## config.mk

```make
export PLATFORM = ihp-sg13g2
export DESIGN_NAME = uart_rx
export DESIGN_NICKNAME = d
export VERILOG_FILES = /design/src/rtl/uart_pkg.sv /design/src/rtl/uart_rx_sync.sv /design/src/rtl/uart_rx.sv
export SDC_FILE = /design/constraint.sdc
export NUM_CORES = 1
export LEC_CHECK = 0
export BUFFER_PORTS_ARGS = -buffer_cell sg13g2_buf_1
export CAP_MARGIN = 20
export CORE_MARGIN = 20
export CORE_UTILIZATION = 50
export CTS_CLUSTER_DIAMETER = 40
export DETAILED_ROUTE_END_ITERATION = 6
export PLACE_DENSITY = 0.81
export SYNTH_ARGS = -nofsm -noshare
export SYNTH_HDL_FRONTEND = slang
export SYNTH_SLANG_ARGS = --single-unit
```

## constraint.sdc

```tcl
create_clock -name clk_i -period 1.4 [get_ports clk_i]
set_input_delay 0.14 -clock clk_i [delete_from_list [all_inputs] [get_ports clk_i]]
set_output_delay 0.14 -clock clk_i [all_outputs]
set_load 0.005 [all_outputs]
```

## src/rtl/uart_pkg.sv

```systemverilog
// Shared UART package: default frame geometry and the receiver state encoding.
// The transmitter imports the same defaults so both ends of a link agree on
// word size and oversampling without repeating the numbers.
package uart_pkg;

  // Default number of data bits per frame.
  localparam int UART_DATA_WIDTH      = 8;

  // Default number of oversample ticks per bit period.
  localparam int UART_OVERSAMPLE_RATE = 16;

  // Receiver FSM states. The numeric values are fixed so that older code
  // holding the state in a plain 3-bit vector stays compatible.
  typedef enum logic [2:0] {
    RxIdle      = 3'd0,
    RxStartBit  = 3'd1,
    RxDataBits  = 3'd2,
    RxParityBit = 3'd3,
    RxStopBit   = 3'd4
  } uart_rx_state_e;

endpackage

```

## src/rtl/uart_rx_sync.sv

```systemverilog
// Two-flop synchronizer for the asynchronous serial line.
// Both flops load ResetValue on reset. For a UART line that value is 1,
// so the receiver does not see a false start bit while leaving reset.
module uart_rx_sync #(
  parameter logic ResetValue = 1'b1
) (
  input  logic clk_i,
  input  logic rst_i,
  input  logic line,
  output logic line_sync
);

  logic meta;
  logic stable;

  // Move the raw line through two flops before anything looks at it.
  always_ff @(posedge clk_i) begin
    if (rst_i) begin
      meta   <= ResetValue;
      stable <= ResetValue;
    end else begin
      meta   <= line;
      stable <= meta;
    end
  end

  assign line_sync = stable;

endmodule

```

## src/rtl/uart_rx.sv

```systemverilog
// UART receiver: oversampled serial-to-parallel conversion.
// Checks the start bit at its midpoint and samples data bits LSB-first at bit
// centre. After the stop bit it presents the word with a one-cycle valid pulse.
// Optional feature macro: UART_RX_PARITY_EN adds an even-parity bit between
// the data and stop bits. When the macro is absent, parity_err_o stays 0.
module uart_rx
  import uart_pkg::*;
#(
  parameter int DataWidth      = UART_DATA_WIDTH,
  parameter int OversampleRate = UART_OVERSAMPLE_RATE
) (
  input  logic                 clk_i,
  input  logic                 rst_i,
  input  logic                 baud_tick_i,
  input  logic                 rxd_i,
  output logic [DataWidth-1:0] data_o,
  output logic                 valid_o,
  output logic                 busy_o,
  output logic                 frame_err_o,
  output logic                 parity_err_o
);

  localparam int TickW = $clog2(OversampleRate);
  localparam int BitW  = $clog2(DataWidth + 1);

  localparam logic [TickW-1:0] TICK_MID  = TickW'(OversampleRate / 2 - 1);
  localparam logic [TickW-1:0] TICK_LAST = TickW'(OversampleRate - 1);
  localparam logic [BitW-1:0]  BIT_LAST  = BitW'(DataWidth - 1);

  localparam logic [2:0] ST_IDLE   = RxIdle;
  localparam logic [2:0] ST_START  = RxStartBit;
  localparam logic [2:0] ST_DATA   = RxDataBits;
`ifdef UART_RX_PARITY_EN
  localparam logic [2:0] ST_PARITY = RxParityBit;
`endif
  localparam logic [2:0] ST_STOP   = RxStopBit;

  logic                 rxd_s;
  logic [2:0]           state;
  logic [TickW-1:0]     tick_cnt;
  logic [BitW-1:0]      bit_cnt;
  logic                 armed;
  logic [DataWidth-1:0] shift_reg;
  logic [DataWidth-1:0] data_q;
  logic                 valid_q;
  logic                 frame_err_q;

  logic                 mid_hit;
  logic                 last_hit;
  logic                 start_seen;
  logic                 data_sample;
  logic                 stop_sample;

`ifdef UART_RX_PARITY_EN
  logic                 parity_bad;
  logic                 parity_err_q;
`endif

  uart_rx_sync #(
    .ResetValue (1'b1)
  ) u_sync (
    .clk_i     (clk_i),
    .rst_i     (rst_i),
    .line      (rxd_i),
    .line_sync (rxd_s)
  );

  // Turn the tick count and state into one-cycle strobes for the sample points.
  always_comb begin
    mid_hit     = baud_tick_i && (tick_cnt == TICK_MID);
    last_hit    = baud_tick_i && (tick_cnt == TICK_LAST);
    start_seen  = 1'b0;
    data_sample = 1'b0;
    stop_sample = 1'b0;
    case (state)
      ST_IDLE:  start_seen  = baud_tick_i && armed && !rxd_s;
      ST_DATA:  data_sample = last_hit;
      ST_STOP:  stop_sample = last_hit;
      default: begin
        start_seen  = 1'b0;
        data_sample = 1'b0;
        stop_sample = 1'b0;
      end
    endcase
  end

  // Frame sequencing: state, tick/bit counters and the re-arm flag.
  always_ff @(posedge clk_i) begin
    if (rst_i) begin
      state    <= ST_IDLE;
      tick_cnt <= '0;
      bit_cnt  <= '0;
      armed    <= 1'b0;
    end else if (baud_tick_i) begin
      case (state)
        ST_IDLE: begin
          if (rxd_s) begin
            armed <= 1'b1;
          end else if (start_seen) begin
            tick_cnt <= '0;
            state    <= ST_START;
          end
        end
        ST_START: begin
          if (mid_hit) begin
            tick_cnt <= '0;
            if (!rxd_s) begin
              bit_cnt <= '0;
              state   <= ST_DATA;
            end else begin
              state   <= ST_IDLE;
            end
          end else begin
            tick_cnt <= tick_cnt + 1'b1;
          end
        end
        ST_DATA: begin
          if (data_sample) begin
            tick_cnt <= '0;
            bit_cnt  <= bit_cnt + 1'b1;
            if (bit_cnt == BIT_LAST) begin
`ifdef UART_RX_PARITY_EN
              state <= ST_PARITY;
`else
              state <= ST_STOP;
`endif
            end
          end else begin
            tick_cnt <= tick_cnt + 1'b1;
          end
        end
`ifdef UART_RX_PARITY_EN
        ST_PARITY: begin
          if (last_hit) begin
            tick_cnt <= '0;
            state    <= ST_STOP;
          end else begin
            tick_cnt <= tick_cnt + 1'b1;
          end
        end
`endif
        ST_STOP: begin
          if (stop_sample) begin
            tick_cnt <= '0;
            // A low stop bit may be the start of a break, so do not re-arm
            // until the line has been seen high again.
            armed    <= rxd_s;
            state    <= ST_IDLE;
          end else begin
            tick_cnt <= tick_cnt + 1'b1;
          end
        end
        default: begin
          tick_cnt <= '0;
          state    <= ST_IDLE;
        end
      endcase
    end
  end

  // Shift data bits in at bit centre, LSB first, from the MSB end.
  always_ff @(posedge clk_i) begin
    if (rst_i) begin
      shift_reg <= '0;
    end else if (data_sample) begin
      shift_reg <= {rxd_s, shift_reg[DataWidth-1:1]};
    end
  end

`ifdef UART_RX_PARITY_EN
  // Even parity: the data bits XOR the received parity bit must be 0.
  always_ff @(posedge clk_i) begin
    if (rst_i) begin
      parity_bad <= 1'b0;
    end else if ((state == ST_PARITY) && last_hit) begin
      parity_bad <= (^shift_reg) ^ rxd_s;
    end
  end
`endif

  // Publish the word and its status on the stop-bit sample, valid for one cycle.
  always_ff @(posedge clk_i) begin
    if (rst_i) begin
      data_q       <= '0;
      valid_q      <= 1'b0;
      frame_err_q  <= 1'b0;
`ifdef UART_RX_PARITY_EN
      parity_err_q <= 1'b0;
`endif
    end else begin
      valid_q <= 1'b0;
      if (stop_sample) begin
        data_q       <= shift_reg;
        valid_q      <= 1'b1;
        frame_err_q  <= !rxd_s;
`ifdef UART_RX_PARITY_EN
        parity_err_q <= parity_bad;
`endif
      end
    end
  end

  assign data_o      = data_q;
  assign valid_o     = valid_q;
  assign frame_err_o = frame_err_q;
  assign busy_o      = (state != ST_IDLE);

`ifdef UART_RX_PARITY_EN
  assign parity_err_o = parity_err_q;
`else
  assign parity_err_o = 1'b0;
`endif

endmodule

```

## ihp-sg13g2_excerpts/config.mk

```make
# Some lines of ihp-sg13g2/config.mk
# The design's config.mk overrides what is set with ?=.
export DONT_USE_CELLS += \
sg13g2_lgcp_1 \
sg13g2_sighold \
sg13g2_slgcp_1 \
sg13g2_dfrbp_2
export CORE_MARGIN ?= 17.5
export PLACE_DENSITY ?= 0.65
export MIN_ROUTING_LAYER    ?= Metal2
export MAX_ROUTING_LAYER    ?= Metal5
```

## ihp-sg13g2_excerpts/tech.lef

```lef
# Some lines of ihp-sg13g2/lef/sg13g2_tech.lef
LAYER Metal2
  TYPE ROUTING ;
  DIRECTION VERTICAL ;
  PITCH 0.48 ;
  WIDTH 0.20 ;
END Metal2
LAYER Metal3
  TYPE ROUTING ;
  DIRECTION HORIZONTAL ;
  PITCH 0.42 ;
  WIDTH 0.20 ;
END Metal3
LAYER Metal4
  TYPE ROUTING ;
  DIRECTION VERTICAL ;
  PITCH 0.48 ;
  WIDTH 0.20 ;
END Metal4
LAYER Metal5
  TYPE ROUTING ;
  DIRECTION HORIZONTAL ;
  PITCH 0.42 ;
  WIDTH 0.20 ;
END Metal5
# Some lines of ihp-sg13g2/lef/sg13g2_stdcell.lef
SITE CoreSite
  CLASS CORE ;
  SIZE 0.48 BY 3.78 ;
END CoreSite
```

## ihp-sg13g2_excerpts/setRC.tcl

```tcl
# Some lines of ihp-sg13g2/setRC.tcl
# Resistance in kohm and capacitance in pF, per um of wire. Final timing uses extracted values instead.
set_layer_rc -layer Metal2 -resistance 2.53519E-03 -capacitance 1.69121E-04
set_layer_rc -layer Metal3 -resistance 1.54329E-03 -capacitance 1.82832E-04
set_layer_rc -layer Metal4 -resistance 6.31424E-04 -capacitance 1.66454E-04
set_layer_rc -layer Metal5 -resistance 6.84051E-04 -capacitance 8.57431E-05
set_wire_rc -signal -resistance 2.07259E-03 -capacitance 1.73072E-04
set_wire_rc -clock -resistance 2.48603E-03 -capacitance 1.44812E-04
```

## ihp-sg13g2_excerpts/cells.lib

```liberty
/* Excerpt of the cell library that the flow read, with its values unchanged. It holds, for a
   selection of cell families, the type with the most total area after synthesis of the first run.
   Some cells of the worst setup path after layout of the first run are included. Some of that
   path's arcs have their delay table, with only the index points near the path's slews and loads.
   Everything else is left out. */
/* ihp-sg13g2/lib/sg13g2_stdcell_typ_1p20V_25C.lib */
library (sg13g2_stdcell_typ_1p20V_25C) {
  delay_model : table_lookup;
  capacitive_load_unit (1,pf);
  leakage_power_unit : "1pW";
  time_unit : "1ns";
  voltage_unit : "1V";
  input_threshold_pct_fall : 50;
  input_threshold_pct_rise : 50;
  nom_temperature : 25;
  nom_voltage : 1.2;
  output_threshold_pct_fall : 50;
  output_threshold_pct_rise : 50;
  slew_lower_threshold_pct_fall : 20;
  slew_lower_threshold_pct_rise : 20;
  slew_upper_threshold_pct_fall : 80;
  slew_upper_threshold_pct_rise : 80;
  operating_conditions (sg13g2_stdcell_typ_1p20V_25C) {
    process : 1;
    temperature : 25;
    voltage : 1.2;
  }
  lu_table_template (TIMING_DELAY_7x7ds1) {
    variable_1 : input_net_transition;
    variable_2 : total_output_net_capacitance;
  }
  cell (sg13g2_a21oi_1) {
    area : 9.072;
    cell_leakage_power : 114.477;
    pin (Y) {
      direction : "output";
      function : "!((A1*A2)+B1)";
      timing () {
        related_pin : "A1";
        timing_sense : negative_unate;
        timing_type : combinational;
        cell_rise (TIMING_DELAY_7x7ds1) {
          index_1 ("0.0186, 0.0966, 0.174");
          index_2 ("0.001, 0.0234");
          values ( \
            "0.0469102, 0.178703", \
            "0.0726478, 0.211162", \
            "0.0867366, 0.238452" \
          );
        }
      }
    }
    pin (A1) {
      direction : "input";
      capacitance : 0.00301392;
      rise_capacitance : 0.00298592;
      fall_capacitance : 0.00304192;
    }
    pin (A2) {
      direction : "input";
      capacitance : 0.00304949;
      rise_capacitance : 0.00309582;
      fall_capacitance : 0.00300316;
    }
    pin (B1) {
      direction : "input";
      capacitance : 0.00287829;
      rise_capacitance : 0.0029488;
      fall_capacitance : 0.00280779;
    }
  }
  cell (sg13g2_and4_1) {
    area : 14.5152;
    pin (X) {
      direction : "output";
      function : "(A*B*C*D)";
      timing () {
        related_pin : "A";
        timing_sense : positive_unate;
        timing_type : combinational;
        cell_rise (TIMING_DELAY_7x7ds1) {
          index_1 ("0.0966, 0.174, 0.3294");
          index_2 ("0.0234, 0.039");
          values ( \
            "0.227413, 0.2729", \
            "0.252895, 0.298685", \
            "0.291996, 0.338017" \
          );
        }
      }
    }
    pin (A) {
      direction : "input";
      capacitance : 0.00236977;
      rise_capacitance : 0.0023564;
      fall_capacitance : 0.00238314;
    }
    pin (B) {
      direction : "input";
      capacitance : 0.00249579;
      rise_capacitance : 0.00253026;
      fall_capacitance : 0.00246131;
    }
    pin (C) {
      direction : "input";
      capacitance : 0.00249119;
      rise_capacitance : 0.00253497;
      fall_capacitance : 0.00244741;
    }
    pin (D) {
      direction : "input";
      capacitance : 0.00249915;
      rise_capacitance : 0.00255237;
      fall_capacitance : 0.00244592;
    }
  }
  cell (sg13g2_buf_1) {
    area : 7.2576;
    pin (X) {
      direction : "output";
      function : "A";
      timing () {
        related_pin : "A";
        timing_sense : positive_unate;
        timing_type : combinational;
        cell_rise (TIMING_DELAY_7x7ds1) {
          index_1 ("0.0186, 0.0966, 0.174");
          index_2 ("0.001, 0.0234, 0.039");
          values ( \
            "0.0497009, 0.115315, 0.158891", \
            "0.0829743, 0.149228, 0.192875", \
            "0.103788, 0.170779, 0.214343" \
          );
        }
      }
    }
    pin (A) {
      direction : "input";
      capacitance : 0.00226339;
      rise_capacitance : 0.00229273;
      fall_capacitance : 0.00223405;
    }
  }
  cell (sg13g2_dfrbpq_1) {
    area : 48.9888;
    cell_leakage_power : 510.516;
    pin (Q) {
      direction : "output";
      function : "IQ";
      timing () {
        related_pin : "CLK";
        timing_sense : non_unate;
        timing_type : rising_edge;
        cell_rise (TIMING_DELAY_7x7ds1) {
          index_1 ("0.0186, 0.0966");
          index_2 ("0.001, 0.0234");
          values ( \
            "0.156312, 0.221556", \
            "0.193883, 0.259702" \
          );
        }
      }
    }
    pin (CLK) {
      direction : "input";
      capacitance : 0.00276968;
      rise_capacitance : 0.00296935;
      fall_capacitance : 0.00253673;
    }
    pin (D) {
      direction : "input";
      capacitance : 0.00141962;
      rise_capacitance : 0.00140953;
      fall_capacitance : 0.00142972;
    }
    pin (RESET_B) {
      direction : "input";
      capacitance : 0.00508666;
      rise_capacitance : 0.00509659;
      fall_capacitance : 0.00507838;
    }
    ff (IQ,IQN) {
      clear : "RESET_B'";
      clocked_on : "CLK";
      next_state : "D";
    }
  }
  cell (sg13g2_nand2_1) {
    area : 7.2576;
    cell_leakage_power : 81.2456;
    pin (Y) {
      direction : "output";
      function : "!(A*B)";
    }
    pin (A) {
      direction : "input";
      capacitance : 0.00288593;
      rise_capacitance : 0.00292764;
      fall_capacitance : 0.00284422;
    }
    pin (B) {
      direction : "input";
      capacitance : 0.00297812;
      rise_capacitance : 0.00309603;
      fall_capacitance : 0.0028602;
    }
  }
  cell (sg13g2_nor2_1) {
    area : 7.2576;
    cell_leakage_power : 82.9235;
    pin (Y) {
      direction : "output";
      function : "!(A+B)";
    }
    pin (A) {
      direction : "input";
      capacitance : 0.00304068;
      rise_capacitance : 0.00301218;
      fall_capacitance : 0.00306918;
    }
    pin (B) {
      direction : "input";
      capacitance : 0.00291906;
      rise_capacitance : 0.00299277;
      fall_capacitance : 0.00284534;
    }
  }
}
```

* The excerpt's cells in the synthesized netlist of the first run
** Cells by type
- dfrbpq_1 :: number 32, total area 1567.6 um2
- a21oi_1 :: number 29, total area 263.1 um2
- nand2_1 :: number 34, total area 246.8 um2
- nor2_1 :: number 15, total area 108.9 um2
- buf_1 :: number 6, total area 43.5 um2
- and4_1 :: number 1, total area 14.5 um2
- types not in the excerpt (26) :: number 66, total area 702.2 um2
- total :: number 183, total area 2946.6 um2

* Cell delays on the worst setup path of the routed design of the first run
Loads are pin plus wire capacitance. Wire resistance can move a delay away from a plain table lookup.
** Launch
- Path type :: reg-to-reg
- Launch clock arrival :: 0.2119 ns
** Arc by arc
- dfrbpq_1 :: timing arc CLK to Q, edge in and out rise to rise, wire delay to the input 0.0000 ns, input transition 0.0344 ns, fanout 5, load capacitance 0.0232 pF, arc delay 0.2284 ns
- and4_1 :: timing arc A to X, edge in and out rise to rise, wire delay to the input 0.0003 ns, input transition 0.1004 ns, fanout 6, load capacitance 0.0288 pF, arc delay 0.2442 ns
- nand2_2 :: timing arc B to Y, edge in and out rise to fall, wire delay to the input 0.0004 ns, input transition 0.1342 ns, fanout 4, load capacitance 0.0224 pF, arc delay 0.1206 ns
- nor4_2 :: timing arc D to Y, edge in and out fall to rise, wire delay to the input 0.0002 ns, input transition 0.1014 ns, fanout 3, load capacitance 0.0126 pF, arc delay 0.1586 ns
- buf_1 :: timing arc A to X, edge in and out rise to rise, wire delay to the input 0.0001 ns, input transition 0.1671 ns, fanout 7, load capacitance 0.0343 pF, arc delay 0.1990 ns
- nand2_1 :: timing arc B to Y, edge in and out rise to fall, wire delay to the input 0.0004 ns, input transition 0.1458 ns, fanout 1, load capacitance 0.0040 pF, arc delay 0.0844 ns
- a21oi_1 :: timing arc A1 to Y, edge in and out fall to rise, wire delay to the input 0.0000 ns, input transition 0.0486 ns, fanout 1, load capacitance 0.0036 pF, arc delay 0.0727 ns
** End of the path
- Data arrival time :: 1.3215 ns
- Required time :: 1.4846 ns
- Slack :: 0.1631 ns

==> impl_metrics.toml, run 1 <==
[setup_path]
cp.required_ns = 1.48
end_kind = "flip-flop"
worstPathMaxFanout = 7
arrival_ns = 1.32
path_class = "reg -> reg"
r2r_setup_slack_ns = 0.16
start_kind = "flip-flop"

[cells_and_area]
fillers = 301
final_cell_mix = "nand2_1 (34), dfrbpq_1 (32), tiehi (32)"
multi_input_area_um2 = 1219
area_delta_synth_final_pct = 14.78
final_common_cell = "nand2_1"
nets = 245
seq_area_um2 = 1568
diodes = 0
layout-drive-gt1-share = 0.05858
fin_cells = 239

[drt]
vias = 1318
wl_metal2_um = 2246
drt_iter0_drc = 93
route.metal4.wl_um = 74
drc_errors = 0
wl_metal3_um = 2067
viasPerCell = 5.515
routed_wl_um = 4389
ant_nets = 0
wl_per_cell_um = 18.36
drtPass1Iterations = 4

[worst_hold_path]
hp-class = "in -> reg"

[synthesis]
synth_area_um2 = 2947
syn_inst = 183
avgSynthCellArea_um2 = 16.10
yosysSeqAreaShare = 0.5320
ys_seq_elements = 32
synth_top_flop_cell = "dfrbpq_1"
synth_cell_types = 32
ys_warn_count = 1

[global_routing]
grt_pass1_vias = 1329
overflow = 0
grt_pass1_wl_um = 7574
grt_antenna_before_repair = 0
grtUsageTotal = 0.04915
grt_max_degree = 9

[power_and_ir_drop]
seqPwrFrac = 0.725
p_sw_uw = 226.6
powerDensity_nw_per_um2 = 505.7
peakVddDrop_uv = 3385
intPower_uw = 1484
swShare = 0.1325
p_leak_uw = 0.1403
pwr-share-comb = 0.024
power_frac_clock = 0.251

[sta]
max_slew_margin = 0.8824
hold_slack_ns = 0.08436
finalSetupViolations = 0
fmax_mhz = 808.5
post-route-period-util = 0.8835
drv_fanout = 0
hold_violations = 0
skew_ns = 0.002373
tightest_slew_ns = 0.2949
final.setup.worst_slack_ns = 0.1631
final-max-slew-violation-count = 0
period_minus_slack_ns = 1.237
final.setup.tns_ns = 0
rsz0062_at_grt = "no"

[cts]
post-cts-setup-buffers = 0
cts-root-buf = "buf_4"
post_cts_resized = 0
htreeDepth = 3
clk_transition_reported_paths_ns = 0.04
cts_buffers = 9
hold_buffers = 0
worstSkewPairLatency_ns = 0.21
cts_tree = "built"
cts_buffer_depth = 2
clock-sinks = 32

[die]
start_util = 0.5376
core_area_um2 = 5481
die_x_um = 116.8
die-area_um2 = 13630
n_tap_cell = 0
io_pins = 16
rows = 19
die_h_um = 116.8

[place]
port-buffer-count = 14
dp.cells = 230
dp_hpwl_um = 3393
gp_congestion = 0.4834
dpl_worst_slack_ns = 0.1679

[flow_run]
drv_cap = 0

[status]
status = "completed"
## cell usage after synthesis, types with 2 or more instances
| master | n | area share |
|---|---|---|
| buf_2 | 3 | 0.0092 |
| buf_4 | 2 | 0.0099 |
| buf_1 | 6 | 0.015 |
| nand2b_1 | 3 | 0.0092 |
| nor2b_1 | 4 | 0.012 |
| a21oi_1 | 29 | 0.089 |
| nand2_2 | 2 | 0.0074 |
| nand3b_1 | 3 | 0.013 |
| a21o_1 | 2 | 0.0086 |
| nand2_1 | 34 | 0.084 |
| dfrbpq_1 | 32 | 0.53 |
| and2_1 | 6 | 0.018 |
| nand4_1 | 2 | 0.0074 |
| or2_1 | 2 | 0.0062 |
| nor2_1 | 15 | 0.037 |
| or3_1 | 2 | 0.0086 |
| mux2_1 | 3 | 0.018 |
| inv_1 | 4 | 0.0074 |
| nand3_1 | 2 | 0.0062 |
| o21ai_1 | 12 | 0.037 |
| nor3_1 | 4 | 0.012 |
## cell families after synthesis
| group | Yosys count | synth area share |
|---|---|---|
| muxes | 3 | 0.01847 |
| buffers and inverters | 16 | 0.04926 |
| and+or+nand+nor | 84 | 0.2457 |
| AOI/OAI and AO/OA | 44 | 0.1398 |
| other | 2 | 0.004926 |
| DFF | 32 | 0.5320 |
| xor gates and xnor gates | 2 | 0.009852 |
## stage by stage
| stage | total power (µW) | utilization | cell area [µm²] |
|---|---|---|---|
| 3_5_place_dp | 1293 | 0.5932 | 3251 |
| 2_1_floorplan | 1284 | - | 3172 |
| 6_report | 1710 | 0.6170 | 3382 |
| 4_1_cts | 1727 | 0.6170 | 3382 |
| 3_3_place_gp | 1292 | 0.5932 | 3251 |
| 5_1_grt | 1766 | 0.6170 | 3382 |
## critical path: stages (launching register included)
cell and delay (ns):
dfrbpq_1 0.23, and4_1 0.24, nand2_2 0.12, nor4_2 0.16
buf_1 0.20, nand2_1 0.08, a21oi_1 0.07
## power by group through the flow
stage / Clock, µW / Combinational (µW) / Sequential, µW
3_3_place_gp: 0 / 39.3 / 1250
3_5_place_dp: 0 / 39.8 / 1250
4_1_cts: 448 / 40.0 / 1240
5_1_grt: 479 / 47.8 / 1240
2_1_floorplan: 0 / 32.6 / 1250
6_report: 430 / 40.8 / 1240
## metal layers
layer	vias up	track usage	share of wire
Metal1	723	-	-
Metal3	19	0.07969	0.47
Metal4	0	0	0.017
Metal2	576	0.1222	0.51
Metal5	-	0	0
## worst paths after layout
check / from / to / cells after the start
setup / recovery: tick_cnt[0] / data_o[1] / 6
hold / removal: rxd_i / u_sync.meta / 2
setup reg to reg: tick_cnt[0] / data_o[1] / 6
hold reg to reg: u_sync.meta / u_sync.line_sync / 1
## final cells by class
type | count | share of cell area
Sequential cell | 32 | 0.4635
Timing Repair Buffer | 28 | 0.06009
Tie cell | 33 | 0.07082
Inverter | 4 | 0.006438
Clock buffer | 9 | 0.03863
Multi-Input combinational cell | 133 | 0.3605
Power figures use the tool's default switching activity.
==> run 2, diff against run 1 <==
==> constraint.sdc (replaced) <==
create_clock -name clk_i -period 1.5 [get_ports clk_i]
set_input_delay 0.15 -clock clk_i [delete_from_list [all_inputs] [get_ports clk_i]]
set_output_delay 0.15 -clock clk_i [all_outputs]
set_load 0.005 [all_outputs]
==> run 2 against run 1 <==
Power down 6.0%. Sequential share of layout area up 0.075 points. Sequential power is 6% lower. Largest cell class unchanged. Highest routed layer unchanged.
==> impl_metrics.toml, run 2 (same netlist as run 1, synthesis figures left out) <==
[status]
status = "completed"

[setup_path]
cp.required_ns = 1.59
rr_worst_depth = 6
path_class = "reg -> reg"
end_kind = "flip-flop"
r2r_start = "state[1]"
start_kind = "flip-flop"
rr_endpoint = "state[2]"
worstPathMaxFanout = 8
arrival_ns = 1.38
r2r_setup_slack_ns = 0.21

[cts]
htreeDepth = 3
cts_buffers = 9
cts-root-buf = "buf_4"
cts_tree = "built"
clock-sinks = 32
cts_buffer_depth = 2
clk_transition_reported_paths_ns = 0.04
post-cts-setup-buffers = 0
worstSkewPairLatency_ns = 0.22
hold_buffers = 0
post_cts_resized = 0

[power_and_ir_drop]
peakVddDrop_uv = 3006
powerDensity_nw_per_um2 = 476.0
fin_total_pwr_uw = 1607
p_leak_uw = 0.1410

[cells_and_area]
area_delta_synth_final_pct = 14.59
layout-drive-gt1-share = 0.06303
utilization = 0.6160
final_cell_mix = "nand2_1 (34), dfrbpq_1 (32), tiehi (32)"
final_common_cell = "nand2_1"
diodes = 0
nets = 244

[die]
die_x_um = 116.8
n_tap_cell = 0
core_area_um2 = 5481
start_util = 0.5376
die_h_um = 116.8
die-area_um2 = 13630
rows = 19
io_pins = 16

[sta]
fmax_mhz = 777.6
final.setup.tns_ns = 0
post-route-period-util = 0.8573
final-max-slew-violation-count = 0
skew_ns = 0.004733
hold_violations = 0
drv_fanout = 0
period_minus_slack_ns = 1.286
finalSetupViolations = 0
max_slew_margin = 0.8780
tightest_slew_ns = 0.3059
rsz0062_at_grt = "no"

[global_routing]
grt_pass1_wl_um = 7970
overflow = 0
grt_antenna_before_repair = 0
grt_max_degree = 9
grtUsageTotal = 0.05242
grt_pass1_vias = 1338

[worst_hold_path]
holdPathEnd = "u_sync.meta"
min_from = "rxd_i"
hp-class = "in -> reg"
min_path_cells = 2

[flow_run]
drv_cap = 0

[place]
gp_congestion = 0.4819
port-buffer-count = 14
dp_hpwl_um = 3653

[drt]
vias = 1302
viasPerCell = 5.471
drtPass1Iterations = 4
routed_wl_um = 4736
drc_errors = 0
drt_iter0_drc = 112
ant_nets = 0
wl_per_cell_um = 19.90
-- run 2: cell types whose count changed in the layout (fill, tap and decap cells not counted), sizes merged --
| cell | previous run | this run |
|---|---|---|
| buf | 37 | 36 |
-- run 2: final cells by class --
cell class	instances	area, µm²
inverter	4	21.77
fill	298	2105
timing repair buffer	27	197.8
tie	33	239.5
multi-input combinational	133	1219
clock buffer	9	130.6
sequential	32	1568
-- run 2: worst max-delay path by stage --
stage | from | cells after the start | endpoint
2_1_floorplan | tick_cnt[0] | 6 | frame_err_o
3_3_place_gp | baud_tick_i | 7 | data_o[4]
3_5_place_dp | state[1] | 6 | state[2]
4_1_cts | state[1] | 6 | state[2]
5_1_grt | state[1] | 6 | state[2]
6_report | state[1] | 6 | state[2]
-- run 2: metrics by stage --
stage / worst slack, ns / std cells / area [µm²] / hold WS (ns)
5_1_grt: 0.08982 / 238 / 3377 / 0.09779
4_1_cts: 0.2328 / 238 / 3377 / 0.1011
3_5_place_dp: 0.2456 / 229 / 3246 / 0.2797
3_3_place_gp: 0.2966 / 229 / 3246 / 0.2675
2_1_floorplan: 0.4513 / 214 / 3172 / 0.2552
6_report: 0.2140 / 238 / 3377 / 0.1035
-- run 2: per-layer routing --
metal   GRT usage  up-vias  wire [µm]
Metal1          -      715          -
Metal3    0.08072       20       2106
Metal4          0        0        130
Metal5          0        -          0
Metal2     0.1360      567       2499
-- run 2: critical path, stage by stage, from the launching register on --
cell	delay [ns]
dfrbpq_1	0.25
or3_1	0.22
o21ai_1	0.29
buf_1	0.16
a21o_1	0.09
a21oi_1	0.08
nor2_1	0.07
-- run 2: power breakdown --
group | internal, µW | switching [µW]
clock network | 219 | 193
registers | 1150 | 3.32
logic | 11.3 | 26.9
==> run 3, diff against run 2 <==
--- a/config.mk
+++ b/config.mk
@@ -5,13 +5,16 @@
 export SDC_FILE = /design/constraint.sdc
 export NUM_CORES = 1
 export LEC_CHECK = 0
+export ABC_AREA = 1
 export BUFFER_PORTS_ARGS = -buffer_cell sg13g2_buf_1
 export CAP_MARGIN = 20
+export CELL_PAD_IN_SITES_DETAIL_PLACEMENT = 2
+export CELL_PAD_IN_SITES_GLOBAL_PLACEMENT = 2
 export CORE_MARGIN = 20
-export CORE_UTILIZATION = 50
+export CORE_UTILIZATION = 41
 export CTS_CLUSTER_DIAMETER = 40
 export DETAILED_ROUTE_END_ITERATION = 6
-export PLACE_DENSITY = 0.81
+export PLACE_DENSITY = 0.95
 export SYNTH_ARGS = -nofsm -noshare
 export SYNTH_HDL_FRONTEND = slang
 export SYNTH_SLANG_ARGS = --single-unit
==> run 3 against run 2 <==
Power is 7.9% higher. Synthesized cell count shrank 2.2%. Sequential share of layout area up 1.8 points. Clock skew about the same. Routed wire length increased by 11%. Highest routed layer unchanged. Worst setup slack better by 0.082 ns. Design area shrank 3.7%.
==> impl_metrics.toml, run 3 <==
[status]
status = "completed"

[sta]
period_minus_slack_ns = 1.204
fmax_mhz = 830.5
final-max-slew-violation-count = 0
post-route-period-util = 0.8027
rsz0062_at_grt = "no"
skew_ns = 0.004418
hold_slack_ns = 0.08084
final.setup.worst_slack_ns = 0.2959
finalSetupViolations = 0
max_slew_margin = 0.9096
final.setup.tns_ns = 0
drv_fanout = 0
tightest_slew_ns = 0.2266
hold_violations = 0

[synthesis]
yosys.area.top_type_share = 0.5546
synth_area_um2 = 2827
synth_top_flop_cell = "dfrbpq_1"
post-synth-top-count-cell = "dfrbpq_1"
ys_warn_count = 1
yosysTopAreaCell = "dfrbpq_1"
synth_cell_types = 22
avgSynthCellArea_um2 = 15.79
yosysSeqAreaShare = 0.5546
yosys-top-cells-area = "dfrbpq_1 (55%), a21oi_1 (8.3%), nand2_1 (7.2%), o21ai_1 (6.1%), inv_1 (4.2%)"
syn_inst = 179
yosys-top-cells-count = "dfrbpq_1 (32), nand2_1 (28), a21oi_1 (26)"
ys_seq_elements = 32

[power_and_ir_drop]
swShare = 0.1754
p_sw_uw = 304.2
powerDensity_nw_per_um2 = 533.5
fin_total_pwr_uw = 1735
seqPwrFrac = 0.679
intPower_uw = 1430
pwr-share-comb = 0.081
power_frac_clock = 0.240
peakVddDrop_uv = 4397
p_leak_uw = 0.2093

[cells_and_area]
nets = 241
layout-drive-gt1-share = 0.1064
fillers = 443
multi_input_area_um2 = 1018
utilization = 0.4961
final_cell_mix = "dfrbpq_1 (32), tiehi (32), nand2_1 (28)"
seq_area_um2 = 1568
diodes = 0
area_delta_synth_final_pct = 15.02

[drt]
top_layer_used = "Metal4"
ant_nets = 0
wl_per_cell_um = 22.27
wl_metal3_um = 2208
route.metal4.wl_um = 29
drc_errors = 0
drtPass1Iterations = 4
vias = 1229
viasPerCell = 5.230
routed_wl_um = 5234
wl_metal2_um = 2996
drt_iter0_drc = 72

[setup_path]
critPathBufInv = 2
end_kind = "flip-flop"
start_kind = "flip-flop"
r2r_start = "state[2]"
path_class = "reg -> reg"
cp.required_ns = 1.59
cp_slowest_cell = "dfrbpq_1"
crit_chain = "nor3_2, inv_2, nor2_2, buf_1, o21ai_1, a21oi_1"
crit_start = "state[2]"
arrival_ns = 1.30
max_stage_delay_ns = 0.23
crit_family = "simple AND/OR/NAND/NOR gates"
worstPathMaxFanout = 8

[cts]
cts_buffer_depth = 2
htreeDepth = 3
clock-sinks = 32
cts-root-buf = "buf_4"
worstSkewPairLatency_ns = 0.22
hold_buffers = 0
post-cts-setup-buffers = 0
cts_tree = "built"
clk_transition_reported_paths_ns = 0.04
cts_buffers = 9
post_cts_resized = 0

[flow_run]
drv_cap = 0

[die]
die-area_um2 = 15140
start_util = 0.4313
n_tap_cell = 0
core_area_um2 = 6554
die_h_um = 123.0
die_x_um = 123.0
rows = 21
io_pins = 16

[global_routing]
grt_max_degree = 9
grt_pass1_wl_um = 8748
grtUsageTotal = 0.05270
overflow = 0
grt_antenna_before_repair = 0
grt_pass1_vias = 1391

[place]
dpl_worst_slack_ns = 0.3133
port-buffer-count = 14
dp_hpwl_um = 4019
gp_congestion = 0.4887

[worst_hold_path]
hp-class = "in -> reg"
min_from = "rxd_i"
-- run 3: changes by cell type after synthesis, moves of 3 or more --
cell      previous run  this run
and2_1               6         0
inv_1                4        22
o21ai_1             12        19
mux2_1               3         0
nand2_1             34        28
buf_1                6         3
a21oi_1             29        26
buf_2                3         0
nand3b_1             3         0
-- run 3: cells by family after synthesis --
logic type | Yosys count | synth area share
buffers and inverters | 30 | 0.08023
AND/OR/NAND/NOR | 67 | 0.2015
flip-flops | 32 | 0.5546
other | 2 | 0.005135
AO/OA/AOI/OAI | 48 | 0.1585
-- run 3: final timing paths --
path	endpoint	slack [ns]	depth (start not counted)
min reg2reg	u_sync.line_sync	0.28	1
max reg2reg	shift_reg[4]	0.30	6
max	shift_reg[4]	0.30	6
min	u_sync.meta	0.08	2
-- run 3: layout make-up --
class / count / area share
tie cells: 33 / 0.07366
inverters: 24 / 0.04129
repair buffers: 22 / 0.04967
flip-flops and latches: 32 / 0.4821
clock buffers: 9 / 0.04018
multi-input cells: 115 / 0.3131
-- run 3: power groups by stage --
stage               Clock [µW]  Sequential [µW]  Combinational, µW
global placement             0             1190                136
global route               473             1180                165
detailed placement           0             1190                139
CTS                        430             1180                142
floorplan                    0             1190                107
finish                     416             1180                141
-- run 3: per-layer routing --
metal   vias to the layer above  track usage
Metal3                        7      0.07868
Metal2                      542       0.1399
Metal5                        -            0
Metal1                      680            -
Metal4                        0            0
-- run 3: worst register-to-register path, delay by kind of cell (launching register included) --
family,cells,stage delay [ns]
AO/OA/AOI/OAI,2,0.20
buffers and inverters,2,0.30
flip-flops,1,0.23
AND/OR/NAND/NOR,2,0.35
-- run 3: through the flow --
| stage | std cells | area [µm²] |
|---|---|---|
| finish | 235 | 3251 |
| global route | 235 | 3251 |
| CTS | 235 | 3251 |
| detailed placement | 226 | 3121 |
| global placement | 226 | 3121 |
| floorplan | 210 | 3052 |
